**config.mk**
```make
export PLATFORM = asap7
export DESIGN_NAME = btb_update_sched
export DESIGN_NICKNAME = d
export VERILOG_FILES = /design/src/rtl/btb_update_sched.sv
export SDC_FILE = /design/constraint.sdc
export NUM_CORES = 1
export LEC_CHECK = 0
export ABC_AREA = 1
export BUFFER_PORTS_ARGS = -buffer_cell BUFx2_ASAP7_75t_R
export CAP_MARGIN = 15
export CORE_ASPECT_RATIO = 0.7
export CORE_UTILIZATION = 45
export CORNER = TC
export DETAILED_ROUTE_END_ITERATION = 10
export SETUP_SLACK_MARGIN = 30.0
export SLEW_MARGIN = 20
export SYNTH_ARGS = -nofsm -noshare
export SYNTH_HDL_FRONTEND = slang
export SYNTH_SLANG_ARGS = --single-unit
```
**constraint.sdc**
```tcl
# times in ps, capacitances in fF
create_clock -name clk -period 440 [get_ports clk]
set_input_delay 44 -clock clk [delete_from_list [all_inputs] [get_ports clk]]
set_output_delay 44 -clock clk [all_outputs]
set_load 5 [all_outputs]
```
**src/rtl/btb_update_sched.sv**
```systemverilog
// btb_update_sched: owns the BTB write port; filters/queues EX branch updates and walks all sets on flush.
// Latency: an accepted update into an idle, empty scheduler appears on wr_* one cycle later.
// Backpressure: none toward EX; an update arriving at a full FIFO during a flush is dropped (upd_drop).
// Optional: `define BTB_SCHED_STATS_EN adds saturating counters cnt_wr / cnt_filtered / cnt_dropped.
module btb_update_sched #(
   parameter int SET_ADDR_LEN = 7,
`ifdef BTB_SCHED_STATS_EN
   parameter int CNT_W        = 16,
`endif
   parameter int FIFO_DEPTH   = 4
) (
   input  logic        clk,
   input  logic        rst_n,
   input  logic        upd_valid,
   input  logic [31:0] upd_pc,
   input  logic [31:0] upd_target,
   input  logic        upd_taken,
   input  logic        upd_pred_taken,
   input  logic [31:0] upd_pred_target,
   input  logic        flush_req,
   output logic        wr_req,
   output logic [31:0] wr_pc,
   output logic [31:0] wr_target,
   output logic        wr_taken,
   output logic        flush_busy,
   output logic        flush_done,
`ifdef BTB_SCHED_STATS_EN
   output logic [CNT_W-1:0] cnt_wr,
   output logic [CNT_W-1:0] cnt_filtered,
   output logic [CNT_W-1:0] cnt_dropped,
`endif
   output logic        upd_drop
);
   localparam int PTR_W  = $clog2(FIFO_DEPTH);
   localparam int CNT_FW = $clog2(FIFO_DEPTH + 1);
   localparam int ENT_W  = 65;   // {taken, target, pc}

   typedef enum logic {IDLE, FLUSH} state_t;

   state_t                  state_q, state_d;
   logic [SET_ADDR_LEN-1:0] idx_q, idx_d, walk_idx;
   logic                    walk_last;

   logic [ENT_W-1:0]  mem_q [FIFO_DEPTH];
   logic [PTR_W-1:0]  wr_ptr_q, wr_ptr_d, rd_ptr_q, rd_ptr_d, wr_base, rd_base;
   logic [CNT_FW-1:0] cnt_q, cnt_d, cnt_base;

   logic             redundant, accepted, fifo_full, pop, bypass, push, drop;
   logic [ENT_W-1:0] upd_ent, head_ent;

   logic        wr_req_q, wr_req_d, wr_taken_q, wr_taken_d;
   logic [31:0] wr_pc_q, wr_pc_d, wr_target_q, wr_target_d;
   logic        busy_q, busy_d, done_q, done_d, drop_q;

   // Update filtering and FIFO push/pop/bypass decisions
   always_comb begin
      redundant = (upd_pred_taken == upd_taken) && (!upd_taken || (upd_pred_target == upd_target));
      accepted  = upd_valid && !redundant;
      upd_ent   = {upd_taken, upd_target, upd_pc};
      head_ent  = mem_q[rd_ptr_q];
      fifo_full = (cnt_q == CNT_FW'(FIFO_DEPTH));
      // A flush request empties the FIFO first; a same-cycle update then lands in the cleared FIFO.
      pop       = (state_q == IDLE) && !flush_req && (cnt_q != '0);
      bypass    = (state_q == IDLE) && !flush_req && (cnt_q == '0) && accepted;
      push      = accepted && !bypass && (flush_req || pop || !fifo_full);
      drop      = accepted && !bypass && !push;
      wr_base   = flush_req ? '0 : wr_ptr_q;
      rd_base   = flush_req ? '0 : rd_ptr_q;
      cnt_base  = flush_req ? '0 : cnt_q;
      wr_ptr_d  = wr_base + PTR_W'(push);
      rd_ptr_d  = rd_base + PTR_W'(pop);
      cnt_d     = cnt_base + CNT_FW'(push) - CNT_FW'(pop);
   end

   // Walk index for this cycle: a flush request during a walk restarts it at set 0
   always_comb begin
      walk_idx  = flush_req ? '0 : idx_q;
      walk_last = &walk_idx;
   end

   // State register, walk index and FIFO pointers
   always_ff @(posedge clk or negedge rst_n) begin
      if (!rst_n) begin
         state_q  <= IDLE;
         idx_q    <= '0;
         wr_ptr_q <= '0;
         rd_ptr_q <= '0;
         cnt_q    <= '0;
      end else begin
         state_q  <= state_d;
         idx_q    <= idx_d;
         wr_ptr_q <= wr_ptr_d;
         rd_ptr_q <= rd_ptr_d;
         cnt_q    <= cnt_d;
      end
   end

   // FIFO storage; data needs no reset since the count guards every read
   always_ff @(posedge clk) begin
      if (push) mem_q[wr_base] <= upd_ent;
   end

   // Next-state logic
   always_comb begin
      state_d = state_q;
      idx_d   = idx_q;
      case (state_q)
         IDLE: begin
            if (flush_req) begin
               state_d = FLUSH;
               idx_d   = '0;
            end
         end
         FLUSH: begin
            idx_d = walk_idx + SET_ADDR_LEN'(1);
            if (walk_last) state_d = IDLE;
         end
         default: state_d = IDLE;
      endcase
   end

   // Output logic: what the registered write port shows next cycle
   always_comb begin
      wr_req_d    = 1'b0;
      wr_pc_d     = '0;
      wr_target_d = '0;
      wr_taken_d  = 1'b0;
      done_d      = 1'b0;
      busy_d      = (state_q == FLUSH) || (state_d == FLUSH);
      case (state_q)
         IDLE: begin
            if (pop) begin
               wr_req_d = 1'b1;
               {wr_taken_d, wr_target_d, wr_pc_d} = head_ent;
            end else if (bypass) begin
               wr_req_d = 1'b1;
               {wr_taken_d, wr_target_d, wr_pc_d} = upd_ent;
            end
         end
         FLUSH: begin
            wr_req_d = 1'b1;
            wr_pc_d  = {{(32-SET_ADDR_LEN-2){1'b0}}, walk_idx, 2'b00};
            done_d   = walk_last;
         end
         default: ;
      endcase
   end

   // Output registers
   always_ff @(posedge clk or negedge rst_n) begin
      if (!rst_n) begin
         wr_req_q    <= 1'b0;
         wr_pc_q     <= '0;
         wr_target_q <= '0;
         wr_taken_q  <= 1'b0;
         busy_q      <= 1'b0;
         done_q      <= 1'b0;
         drop_q      <= 1'b0;
      end else begin
         wr_req_q    <= wr_req_d;
         wr_pc_q     <= wr_pc_d;
         wr_target_q <= wr_target_d;
         wr_taken_q  <= wr_taken_d;
         busy_q      <= busy_d;
         done_q      <= done_d;
         drop_q      <= drop;
      end
   end

   assign wr_req     = wr_req_q;
   assign wr_pc      = wr_pc_q;
   assign wr_target  = wr_target_q;
   assign wr_taken   = wr_taken_q;
   assign flush_busy = busy_q;
   assign flush_done = done_q;
   assign upd_drop   = drop_q;

`ifdef BTB_SCHED_STATS_EN
   logic [CNT_W-1:0] cnt_wr_q, cnt_filt_q, cnt_drop_q;

   // Saturating event counters: update writes, filtered updates, dropped updates
   always_ff @(posedge clk or negedge rst_n) begin
      if (!rst_n) begin
         cnt_wr_q   <= '0;
         cnt_filt_q <= '0;
         cnt_drop_q <= '0;
      end else begin
         if ((pop || bypass) && !(&cnt_wr_q)) cnt_wr_q <= cnt_wr_q + CNT_W'(1);
         if (upd_valid && redundant && !(&cnt_filt_q)) cnt_filt_q <= cnt_filt_q + CNT_W'(1);
         if (drop && !(&cnt_drop_q)) cnt_drop_q <= cnt_drop_q + CNT_W'(1);
      end
   end

   assign cnt_wr       = cnt_wr_q;
   assign cnt_filtered = cnt_filt_q;
   assign cnt_dropped  = cnt_drop_q;
`endif

endmodule
```
==> key figures, run 1 <==
CTS
  – Longest Clk Path Bufs: 3
  – Setup bufs post-CTS: 0
  – Root buffer cell: BUFx8
  – Reg clk slew, reported paths: 18 ps
  – Worst skew pair latency: 90 ps
  – H-tree depth: 1
  – CTS sink cnt: ~340
  – CTS tree: built
  – Total CTS buffers: 19

Power and ir drop
  – Psw: about 1.1 mW
  – Sw Ratio: 0.328
  – Cell internal pwr: approximately 2.2 mW
  – Overall Power: ~3.3 mW
  – Clock power share: 0.198
  – Seq pwr share: 0.491
  – Leakage power: about 230 nW
  – Comb pwr share: 0.311
  – VDD IR max: about 5400 uV
  – Power per cell area: about 11000 nW/um2

STA
  – Final min period: 362 ps
  – Final Cycle Share: 0.823
  – Clock Skew: around 8.7 ps
  – Max Slew Vio Count: 0
  – TNS Setup: 0 ps
  – Worst Tran Pin Value: between 200 and 300 ps
  – Hold slack: between 1 and 1.5 ps
  – RSZ-0062 raised after global routing: false
  – Fmax: ~2800 MHz
  – Setup violations, final: 0
  – Final hold vios: 0
  – Slew margin rel.: 0.165

Route
  – Vias: about 19000
  – First-pass detailed-route iteration total: 4
  – Drt drc: 0
  – DR iter-0 viols: around 350
  – Mean number of vias per cell: 7.47
  – Overall routed net length: 6320 um
  – WL/cell: between 2 and 2.5 um
  – Final ANT Viol Nets: 0

Setup path
  – Worst setup path start: state_q
  – Critical Path Start Type: flip-flop
  – Reg2Reg Launch Point: state_q
  – Worst Setup End Kind: flip-flop
  – Crit Path Max Fanout: 38
  – Arr. time, crit path: between 400 and 500 ps
  – Crit Path Class: flip-flop to flip-flop
  – Worst Setup EP: mem_q[2][58]
  – Worst R2R Setup Slack: 78 ps
  – Worst R2R End: mem_q[2][58]
  – Reg2reg path depth: 8
  – Critical path required time: around 520 ps

Place
  – Placer congestion estimate: approximately 0.55
  – Placed Instance Area: between 200 and 300 um2
  – Post-detail-place hpwl: ~3700 um
  – Number of port buffers: 170

Synth
  – Sequential area share after synthesis: 0.404
  – Post-synthesis register bit count: around 340
  – Synthesized netlist cell count: roughly 2100
  – Synth top area cells: DFFHQNx1 28%, AO21x1 15%, DFFASRHQNx1 12%, NAND2x1 9.2%, OAI21x1 8.3%
  – Netlist cell types: 26
  – Ys flop type: DFFHQNx1
  – Largest area contributor in the netlist: DFFHQNx1
  – Post-synth top area share: 0.285
  – Cell Area, Synth: around 270 um2
  – Synth Warn #: 1
  – Post-synth ARST share: 0.244
  – Syn_area_per_cell: ~0.13 um2

Run
  – Max Cap Violations: 0

Hold path
  – Hold/Removal Path Class: primary input to async pin

Global routing
  – First-pass GRT wire length: between 9000 and 10000 um
  – Number of global-route vias before repair: between 15000 and 20000
  – Total gr overflow: 0
  – Total GRT Usage: 0.108
  – Largest net degree at the start of global routing: between 100 and 150

Run status
  – Status: completed

Cells and area
  – Post-route cell area: slightly below 300 um2
  – Area growth syn-to-layout: 11.4%
  – Nets: roughly 2500
  – Diodes inserted: 0
  – Fillers: ~3100
  – Layout cell share with drive strength beyond 1: 0.173

Floorplanning
  – Std cell rows: 75
  – Die area: 694 um2
  – CORE AREA: ~600 um2
  – Chip height: approximately 22 um
  – Die width: a little over 30 um
  – Initial Util: 0.453
  – Top Ports: 171
[cells by family after synthesis]
| group | after synthesis | synth area share |
|---|---|---|
| compound gates | 660 | 0.241 |
| xor+xnor | 42 | 0.0258 |
| fa+ha+maj | 1 | 0.000767 |
| buf+inv | 456 | 0.0949 |
| flops | 344 | 0.404 |
| other cells | 1 | 0.000164 |
| simple gates | 593 | 0.233 |
[worst max-delay path, cell delays in order (launching register included)]
cell         delay, ps
DFFASRHQNx1         71
INVx1               20
AND3x1              33
NAND2x1             28
NAND3x2             42
INVx3               38
BUFx10              46
AO21x1              35
NAND2x1             12
[worst min-delay path by stage]
| stage | start | end | slack, ps |
|---|---|---|---|
| after global placement | mem_q[0][64] | mem_q[0][64] | 61 |
| final | rst_n | wr_target[1] | 1 |
| after detailed placement | mem_q[0][64] | mem_q[0][64] | 62 |
| after floorplan | rst_n | cnt_q[0] | 23 |
| after CTS | upd_target[0] | mem_q[3][32] | 0.1 |
| after global routing | rst_n | wr_pc[31] | 0.02 |
[sequential cells by signal (all words and copies together) (netlist names)]
register	count
flush_busy	1
wr_pc	32
mem_q	260
idx_q	7
wr_target	32
wr_taken	1
wr_req	1
upd_drop	1
state_q	1
cnt_q	3
rd_ptr_q	2
wr_ptr_q	2
flush_done	1
[cell usage in the layout (no fill, tap or decap), types with 2 or more instances in the layout]
master and n:
AO21x1 450, BUFx2 289, NAND2x1 281, INVx1 278, DFFHQNx1 260, OAI21x1 189, NAND3x1 134, OR3x1 131
DFFASRHQNx1 84, TIEHIx1 84, NOR2x1 30, BUFx3 18, BUFx6f 18, XNOR2x2 17, XOR2x2 16, BUFx16f 16
AOI21x1 11, XNOR2x1 9, AND3x1 8, AO221x1 7, INVx2 5, BUFx8 5, BUFx10 5, INVx3 4
AND2x2 3, OA21x2 3, NOR3x1 2, INVx4 2, BUFx24 2
[per-stage QoR]
step	worst slack, ps	util	std cells
after floorplan	118	-	2180
after global placement	39.3	0.478	2409
after detailed placement	38.4	0.478	2409
after CTS	84.7	0.504	2550
after global routing	65.3	0.505	2558
final	77.9	0.505	2558
[metal layers]
metal | part of all wire | routed length [um] | GRT usage
M5 | 0.019 | 123 | 0.0138
M6 | 0 | 0 | 0
M3 | 0.47 | 2990 | 0.216
M7 | 0 | 0 | 0
M4 | 0.089 | 560 | 0.0207
M2 | 0.42 | 2640 | 0.275
[power groups by stage]
stage                     sequential (mW)  clock (mW)  combinational [mW]
after floorplan                      1.61           0               0.901
after global placement               1.63           0               0.984
after detailed placement             1.63           0               0.998
after CTS                            1.60       0.655                1.02
after global routing                 1.62       0.682                1.08
final                                1.60       0.648                1.02
[repair_timing]
item | 4_1_cts | 5_1_grt
hold buffers | 108 | 8
hold endpoints to repair | 279 | 11
gates resized for setup | 0 | 0
[area by class of cell]
cell class                 instances  area [um2]  share of cell area
multi-input combinational       1296         133               0.449
sequential                       344         108               0.363
timing repair buffer             327        26.7              0.0899
inverter                         286        12.7              0.0428
clock buffer                      29        6.84              0.0231
tap                              188        5.48              0.0185
tie                               84        3.67              0.0124
clock inverter                     4       0.335             0.00113
[cells in the mapped netlist (all sizes together), types with 16 or more instances]
library cell / count
OAI21: 189
XOR2: 16
BUF: 170
AO21: 450
DFFHQN: 260
OR3: 131
DFFASRHQN: 84
NAND3: 135
NOR2: 31
NAND2: 281
INV: 286
XNOR2: 26
Power figures use the tool's default switching activity.
==> inputs of run 2 (changes only) <==
- ABC_AREA: 1 -> 0
- PLACE_DENSITY: default -> 0.65
- clock period: 440 -> 360 ps (I/O delays scaled with it)
==> run 2 against run 1 <==
  * Total power is 19% higher
  * Combinational power rose by 8%
  * Critical path depth decreased by 4
  * Critical path type unchanged
  * Critical endpoint is now wr_target[16]
  * Largest power group unchanged
==> key figures, run 2 <==
Global routing
  – Total gr overflow: 0 (unchanged)
  – Total GRT Usage: 0.108 (about the same)
  – First-pass GRT wire length: 8700 um (was 9640 um)
  – Largest net degree at the start of global routing: 149 (was 131)
  – Number of global-route vias before repair: 16000 (was 17600)

Power and ir drop
  – Power per cell area: 14200 nW/um2 (was 11000 nW/um2)
  – VDD IR max: 6020 uV (was 5440 uV)
  – Overall Power: 3.89 mW (was 3.27 mW)
  – Leakage power: 240 nW (was 234 nW)

STA
  – Fmax: 3000 MHz (was 2760 MHz)
  – Max Slew Vio Count: 0 (unchanged)
  – Setup violations, final: 0 (unchanged)
  – Final min period: 333 ps (was 362 ps)
  – Worst Slack Setup Final: 27.0 ps (was 77.9 ps)
  – RSZ-0062 raised after global routing: true (was false)
  – Worst Tran Pin Value: 240 ps (was 267 ps)
  – Clock Skew: 12.6 ps (was 8.72 ps)
  – Final Cycle Share: 0.925 (was 0.823)
  – Slew margin rel.: 0.251 (was 0.165)
  – Final hold vios: 0 (unchanged)
  – TNS Setup: 0 ps (unchanged)

Floorplanning
  – Die width: 29.5 um (was 31.1 um)
  – Chip height: 21.2 um (was 22.3 um)
  – Die area: 626 um2 (was 694 um2)
  – Std cell rows: 70 (was 75)
  – CORE AREA: 518 um2 (was 587 um2)
  – Top Ports: 171 (unchanged)
  – Initial Util: 0.459 (was 0.453)

Place
  – Number of port buffers: 170 (unchanged)
  – Placer congestion estimate: 0.573 (was 0.551)
  – Post-placement cell count: 2188 (was 2409)
  – Post-detail-place hpwl: 3520 um (was 3690 um)
  – Dpl ws: -6.23 ps (was 38.4 ps)
  – Placed Instance Area: 255 um2 (was 281 um2)

CTS
  – CTS tree: built (unchanged)
  – Reg clk slew, reported paths: 18 ps (about the same)
  – Total CTS buffers: 19 (unchanged)
  – Root buffer cell: BUFx8 (unchanged)
  – Longest Clk Path Bufs: 3 (unchanged)
  – Worst skew pair latency: 95 ps (was 90 ps)
  – CTS sink cnt: 344 (unchanged)
  – H-tree depth: 1 (unchanged)

Synth
  – Count leader, synth: INVx1 (was AO21x1)
  – XOR/XNOR Fraction of Synth Area: 0.0202 (was 0.0258)
  – Sequential area share after synthesis: 0.453 (was 0.404)
  – Adder-Cell Fraction of Synth Area: 0.000858 (was 0.000767)
  – Synthesized netlist cell count: 1818 (was 2097)
  – Largest area contributor in the netlist: DFFHQNx1 (unchanged)
  – Ys flop type: DFFHQNx1 (unchanged)
  – Largest family of logic cells by synthesized area: compound AO/OA/AOI/OAI gates (unchanged)
  – Post-synthesis register bit count: 344 (unchanged)
  – Post-synth ARST share: 0.244 (unchanged)
  – Post-synth top area share: 0.319 (was 0.285)
  – Netlist cell types: 37 (was 26)
  – Commonest cells post-synth: 289 x INVx1, 260 x DFFHQNx1, 191 x NAND2x1, 185 x OA21x2, 136 x AND3x1 (was 450 x AO21x1, 286 x INVx1, 281 x NAND2x1, 260 x DFFHQNx1, 189 x OAI21x1)
  – Syn_area_per_cell: 0.131 um2 (was 0.127 um2)
  – Synth top area cells: DFFHQNx1 32%, DFFASRHQNx1 13%, OA21x2 7.9%, NAND2x1 7.0%, OA211x2 5.7% (was DFFHQNx1 28%, AO21x1 15%, DFFASRHQNx1 12%, NAND2x1 9.2%, OAI21x1 8.3%)
  – Simple-Gate Fraction of Synth Area: 0.169 (was 0.233)
  – Post-synthesis compound-gate area fraction: 0.252 (was 0.241)
  – Synth Warn #: 1 (unchanged)
  – Cell Area, Synth: 238 um2 (was 266 um2)

Route
  – DR iter-0 viols: 455 (was 345)
  – M4 WL: 640 um (was 560 um)
  – DR WL M3: 2590 um (was 2990 um)
  – Mean number of vias per cell: 7.47 (about the same)
  – Wl on M2: 2350 um (was 2640 um)
  – Vias: 17800 (was 19100)
  – First-pass detailed-route iteration total: 4 (unchanged)
  – Drt drc: 0 (unchanged)
  – Overall routed net length: 5760 um (was 6320 um)
  – Final ANT Viol Nets: 0 (unchanged)
  – WL/cell: 2.42 um (was 2.47 um)

Setup path
  – Worst Setup End Kind: flip-flop (unchanged)
  – Crit Path Class: flip-flop to flip-flop (unchanged)
  – Critical path required time: 439 ps (was 517 ps)
  – Worst R2R Setup Slack: 27 ps (was 78 ps)
  – Critical Path Start Type: flip-flop (unchanged)
  – Arr. time, crit path: 412 ps (was 439 ps)
  – Crit Path Max Fanout: 148 (was 38)

Cells and area
  – Nets: 2295 (was 2461)
  – Number of flip-flops in the largest register: 260 (unchanged)
  – Post-route cell area: 275 um2 (was 297 um2)
  – Commonest non-fill, non-tap cells in the layout: 324 x BUFx2, 288 x INVx1, 260 x DFFHQNx1, 190 x NAND2x1, 185 x OA21x2 (was 450 x AO21x1, 289 x BUFx2, 281 x NAND2x1, 278 x INVx1, 260 x DFFHQNx1)
  – Largest Register: mem_q (unchanged)
  – Non-filler instance count after layout: 2381 (was 2558)
  – Diodes inserted: 0 (unchanged)
  – Most common cell after layout, fill and taps aside: BUFx2 (was AO21x1)
  – Layout cell share with drive strength beyond 1: 0.399 (was 0.173)
  – Area growth syn-to-layout: 15.7% (was 11.4%)

Run
  – Max Cap Violations: 0 (unchanged)

Hold path
  – Hold/Removal Path Class: primary input to flip-flop (was primary input to async pin)

Run status
  – Status: completed (unchanged)
run 2: changes by cell type after synthesis, sizes merged, moves of 14 or more:
cell   change
OA21     +182
AND3     +128
AO32      +14
OR3       -59
AOI21     +19
OA211    +117
OAI21    -185
BUF       -34
NAND3    -135
AO21     -266
NAND2     -88
run 2: critical path, cell delays in order (launching register included):
cell and delay [ps]:
DFFASRHQNx1 75, BUFx24 44, OA211x2 76, AO21x1 24, AO32x1 31
run 2: layer usage:
metal  vias up  GRT usage  share of wire
M1        6696          -              -
M2        9789      0.274           0.41
M3        1127      0.204           0.45
M4         171     0.0290           0.11
M5           2     0.0196          0.030
M6           2          0              0
M7           -          0        0.00017
run 2: final timing paths:
check                                     from            end  depth (start not counted)
worst min-delay path            upd_target[11]   mem_q[1][43]                          4
worst max-delay path               rd_ptr_q[1]  wr_target[16]                          4
worst max register to register     rd_ptr_q[1]  wr_target[16]                          4
min in group asynchronous                rst_n   wr_target[9]                          5
max in group asynchronous                rst_n       idx_q[6]                          5
worst min register to register    mem_q[2][37]   mem_q[2][37]                          1
run 2: layout make-up:
class                           count  area (um2)
Timing Repair Buffer              406        33.1
Tie cell                           84        3.67
Tap cell                          176        5.13
Multi-Input combinational cell   1048         105
Clock buffer                       27        7.07
Clock inverter                      7       0.685
Fill cell                        2669         243
Sequential cell                   344         108
Inverter                          289        12.7
run 2: report_power, final:
part / switching (mW) / total, mW / internal [mW]
Sequential: 0.216 / 1.97 / 1.75
Combinational: 0.468 / 1.10 / 0.629
Clock: 0.407 / 0.827 / 0.420
run 2: stage by stage:
step	utilization	hold WS (ps)
detailed placement	0.493	55.0
CTS	0.527	0.239
finish	0.531	3.47
floorplan	-	14.8
global route	0.531	0.00444
global placement	0.493	54.5
run 2: logic make-up (layout without fill, tap and decap cells):
family / after synthesis / in the layout
compound gates: 564 / 564
buf+inv: 425 / 729
other cells: 1 / 84
xor+xnor: 30 / 30
fa+ha+maj: 1 / 1
flops: 344 / 344
simple gates: 453 / 453
run 2: what timing repair did:
action / in CTS / in global routing
setup buffers: 0 / 4
hold buffers: 141 / 13
endpoints found under the hold margin: 310 / 17
gates resized for setup: 0 / 7
setup endpoints to repair: 0 / 70
==> inputs of run 3 (changes only) <==
- GPL_TIMING_DRIVEN: default -> 0
==> run 3 against run 2 <==
  * Clock skew fell by 3.0 ps
  * Core utilization up 0.88 points
  * Largest cell class unchanged
  * Count of clock-buffer cells in the layout down 1
  * Worst hold slack lost 1.2 ps
  * Sequential cell count stayed put
  * Critical path type is now primary input to flip-flop
  * Die area is the same
  * Setup slack improved by 5.0 ps
  * Fmax up 1.5%
  * Combinational power about the same
  * Critical endpoint is now mem_q[0][58]
  * Non-clock buffer count up 66
==> key figures, run 3 (synthesis gave the netlist of run 2 again) <==
STA
  – Final min period: 328 ps (was 333 ps)
  – Fmax: 3050 MHz (was 3000 MHz)
  – Worst Tran Pin Value: 109 ps (was 240 ps)
  – Max Slew Vio Count: 0 (unchanged)
  – TNS Setup: 0 ps (unchanged)
  – Slew margin rel.: 0.658 (was 0.251)
  – RSZ-0062 raised after global routing: false (was true)
  – Clock Skew: 9.61 ps (was 12.6 ps)
  – Final hold vios: 0 (unchanged)
  – Final Cycle Share: 0.911 (was 0.925)
  – Worst Slack Setup Final: 32.0 ps (was 27.0 ps)
  – Setup violations, final: 0 (unchanged)
  – Hold slack: 2.26 ps (was 3.47 ps)

Cells and area
  – Nets: 2361 (was 2295)
  – Number of flip-flops in the largest register: 260 (unchanged)
  – Fillers: 2788 (was 2669)
  – Post-route cell area: 280 um2 (was 275 um2)
  – Largest Register: mem_q (unchanged)
  – Area growth syn-to-layout: 17.6% (was 15.7%)
  – Layout cell share with drive strength beyond 1: 0.416 (was 0.399)
  – Most common cell after layout, fill and taps aside: BUFx2 (unchanged)
  – Commonest non-fill, non-tap cells in the layout: 419 x BUFx2, 289 x INVx1, 260 x DFFHQNx1, 191 x NAND2x1, 185 x OA21x2 (was 324 x BUFx2, 288 x INVx1, 260 x DFFHQNx1, 190 x NAND2x1, 185 x OA21x2)
  – Diodes inserted: 0 (unchanged)

Global routing
  – Number of global-route vias before repair: 16400 (was 16000)
  – First-pass GRT wire length: 9280 um (was 8700 um)
  – Total GRT Usage: 0.118 (was 0.108)
  – Total gr overflow: 0 (unchanged)
  – Largest net degree at the start of global routing: 32 (was 149)

Setup path
  – Crit Path Class: primary input to flip-flop (was flip-flop to flip-flop)
  – Critical Path Start Type: primary input (was flip-flop)
  – Critical path required time: 433 ps (was 439 ps)
  – Worst Setup End Kind: flip-flop (unchanged)
  – Crit Path Max Fanout: 10 (was 148)
  – Arr. time, crit path: 401 ps (was 412 ps)
  – Reg2Reg Launch Point: state_q (was rd_ptr_q[1])
  – Worst R2R Setup Slack: 39 ps (was 27 ps)
  – Worst setup path start: upd_target[17] (was rd_ptr_q[1])

CTS
  – Total CTS buffers: 19 (unchanged)
  – CTS tree: built (unchanged)
  – Reg clk slew, reported paths: 19 ps (was 18 ps)
  – Worst skew pair latency: 92 ps (was 95 ps)
  – Longest Clk Path Bufs: 3 (unchanged)
  – H-tree depth: 1 (unchanged)
  – Root buffer cell: BUFx8 (unchanged)
  – CTS sink cnt: 344 (unchanged)

Route
  – Vias: 18600 (was 17800)
  – Drt drc: 0 (unchanged)
  – Overall routed net length: 6320 um (was 5760 um)
  – WL/cell: 2.58 um (was 2.42 um)
  – Final ANT Viol Nets: 0 (unchanged)
  – DR iter-0 viols: 440 (was 455)
  – Mean number of vias per cell: 7.60 (was 7.47)
  – First-pass detailed-route iteration total: 4 (unchanged)

Hold path
  – Hold/Removal Path Class: primary input to flip-flop (unchanged)
  – Hold path startpoint: upd_target[0] (was upd_target[11])

Place
  – Post-detail-place hpwl: 4470 um (was 3520 um)
  – Dpl ws: -57.6 ps (was -6.23 ps)
  – Number of port buffers: 170 (unchanged)
  – Placer congestion estimate: 0.589 (was 0.573)
  – Placed Instance Area: 260 um2 (was 255 um2)

Floorplanning
  – Die width: 29.5 um (unchanged)
  – Top Ports: 171 (unchanged)
  – CORE AREA: 518 um2 (unchanged)
  – Std cell rows: 70 (unchanged)
  – Initial Util: 0.459 (unchanged)
  – Die area: 626 um2 (unchanged)
  – Chip height: 21.2 um (unchanged)

Power and ir drop
  – Power per cell area: 14000 nW/um2 (was 14200 nW/um2)
  – VDD IR max: 5870 uV (was 6020 uV)
  – Leakage power: 247 nW (was 240 nW)

Run
  – Max Cap Violations: 0 (unchanged)

Run status
  – Status: completed (unchanged)
==> run 3: cell count changes in the layout (fill, tap and decap cells not counted), moves of 2 or more <==
cell / previous run / this run
BUFx2: 324 / 419
BUFx3: 53 / 26
BUFx12f: 1 / 6
BUFx6f: 22 / 18
BUFx12: 2 / 0
BUFx16f: 16 / 18
BUFx8: 5 / 3
==> run 3: metal layers <==
| layer | track usage | up-vias | part of all wire | routed length (um) |
|---|---|---|---|---|
| M3 | 0.218 | 1396 | 0.44 | 2760 |
| M7 | 0 | - | 0 | 0 |
| M5 | 0.0191 | 2 | 0.027 | 172 |
| M4 | 0.0336 | 185 | 0.13 | 814 |
| M2 | 0.309 | 10200 | 0.41 | 2570 |
| M1 | - | 6828 | - | - |
| M6 | 0 | 0 | 0.00016 | 1 |
==> run 3: worst paths after layout <==
check,end,cells past startpoint
max,mem_q[0][58],11
min,mem_q[0][32],3
max reg2reg,mem_q[0][19],8
min reg2reg,mem_q[2][57],1
max in group asynchronous,wr_pc[7],5
min in group asynchronous,wr_target[27],5
==> run 3: area by class of cell <==
class,count,area [um2],share of cell area
sequential,344,108,0.385
multi-input combinational,1048,105,0.376
buffer,136,12.6,0.0451
inverter,289,12.6,0.0452
tie,84,3.67,0.0131
clock buffer,26,6.93,0.0248
tap,176,5.13,0.0183
clock inverter,8,0.816,0.00292
timing repair buffer,336,25.2,0.0901
==> run 3: worst max-delay path: stages <==
cell,delay [ps]
BUFx2,15
BUFx2,18
BUFx2,24
XNOR2x2,31
AND4x1,33
AND3x1,52
INVx1,28
OAI21x1,34
BUFx3,38
BUFx2,47
OA21x2,32
==> run 3: report_power, final <==
group | total [mW] | internal [mW] | switching [mW]
clock | 0.828 | 0.416 | 0.412
sequential | 1.97 | 1.75 | 0.215
combinational | 1.12 | 0.636 | 0.485
==> run 3: timing repair <==
item / 4_1_cts / 5_1_grt
resized for setup: 0 / 3
setup endpoints to repair: 228 / 50
setup buffers: 4 / 5
pin swaps: 0 / 4
hold buffers: 150 / 5
endpoints found under the hold margin: 341 / 6
==> run 3: through the flow <==
| stage | total power, mW | util | std cells |
|---|---|---|---|
| finish | 3.92 | 0.540 | 2447 |
| global route | 4.02 | 0.540 | 2447 |
| CTS | 3.91 | 0.538 | 2437 |
| detailed placement | 3.07 | 0.501 | 2249 |
| global placement | 3.06 | 0.500 | 2247 |
| floorplan | 2.92 | - | 1901 |
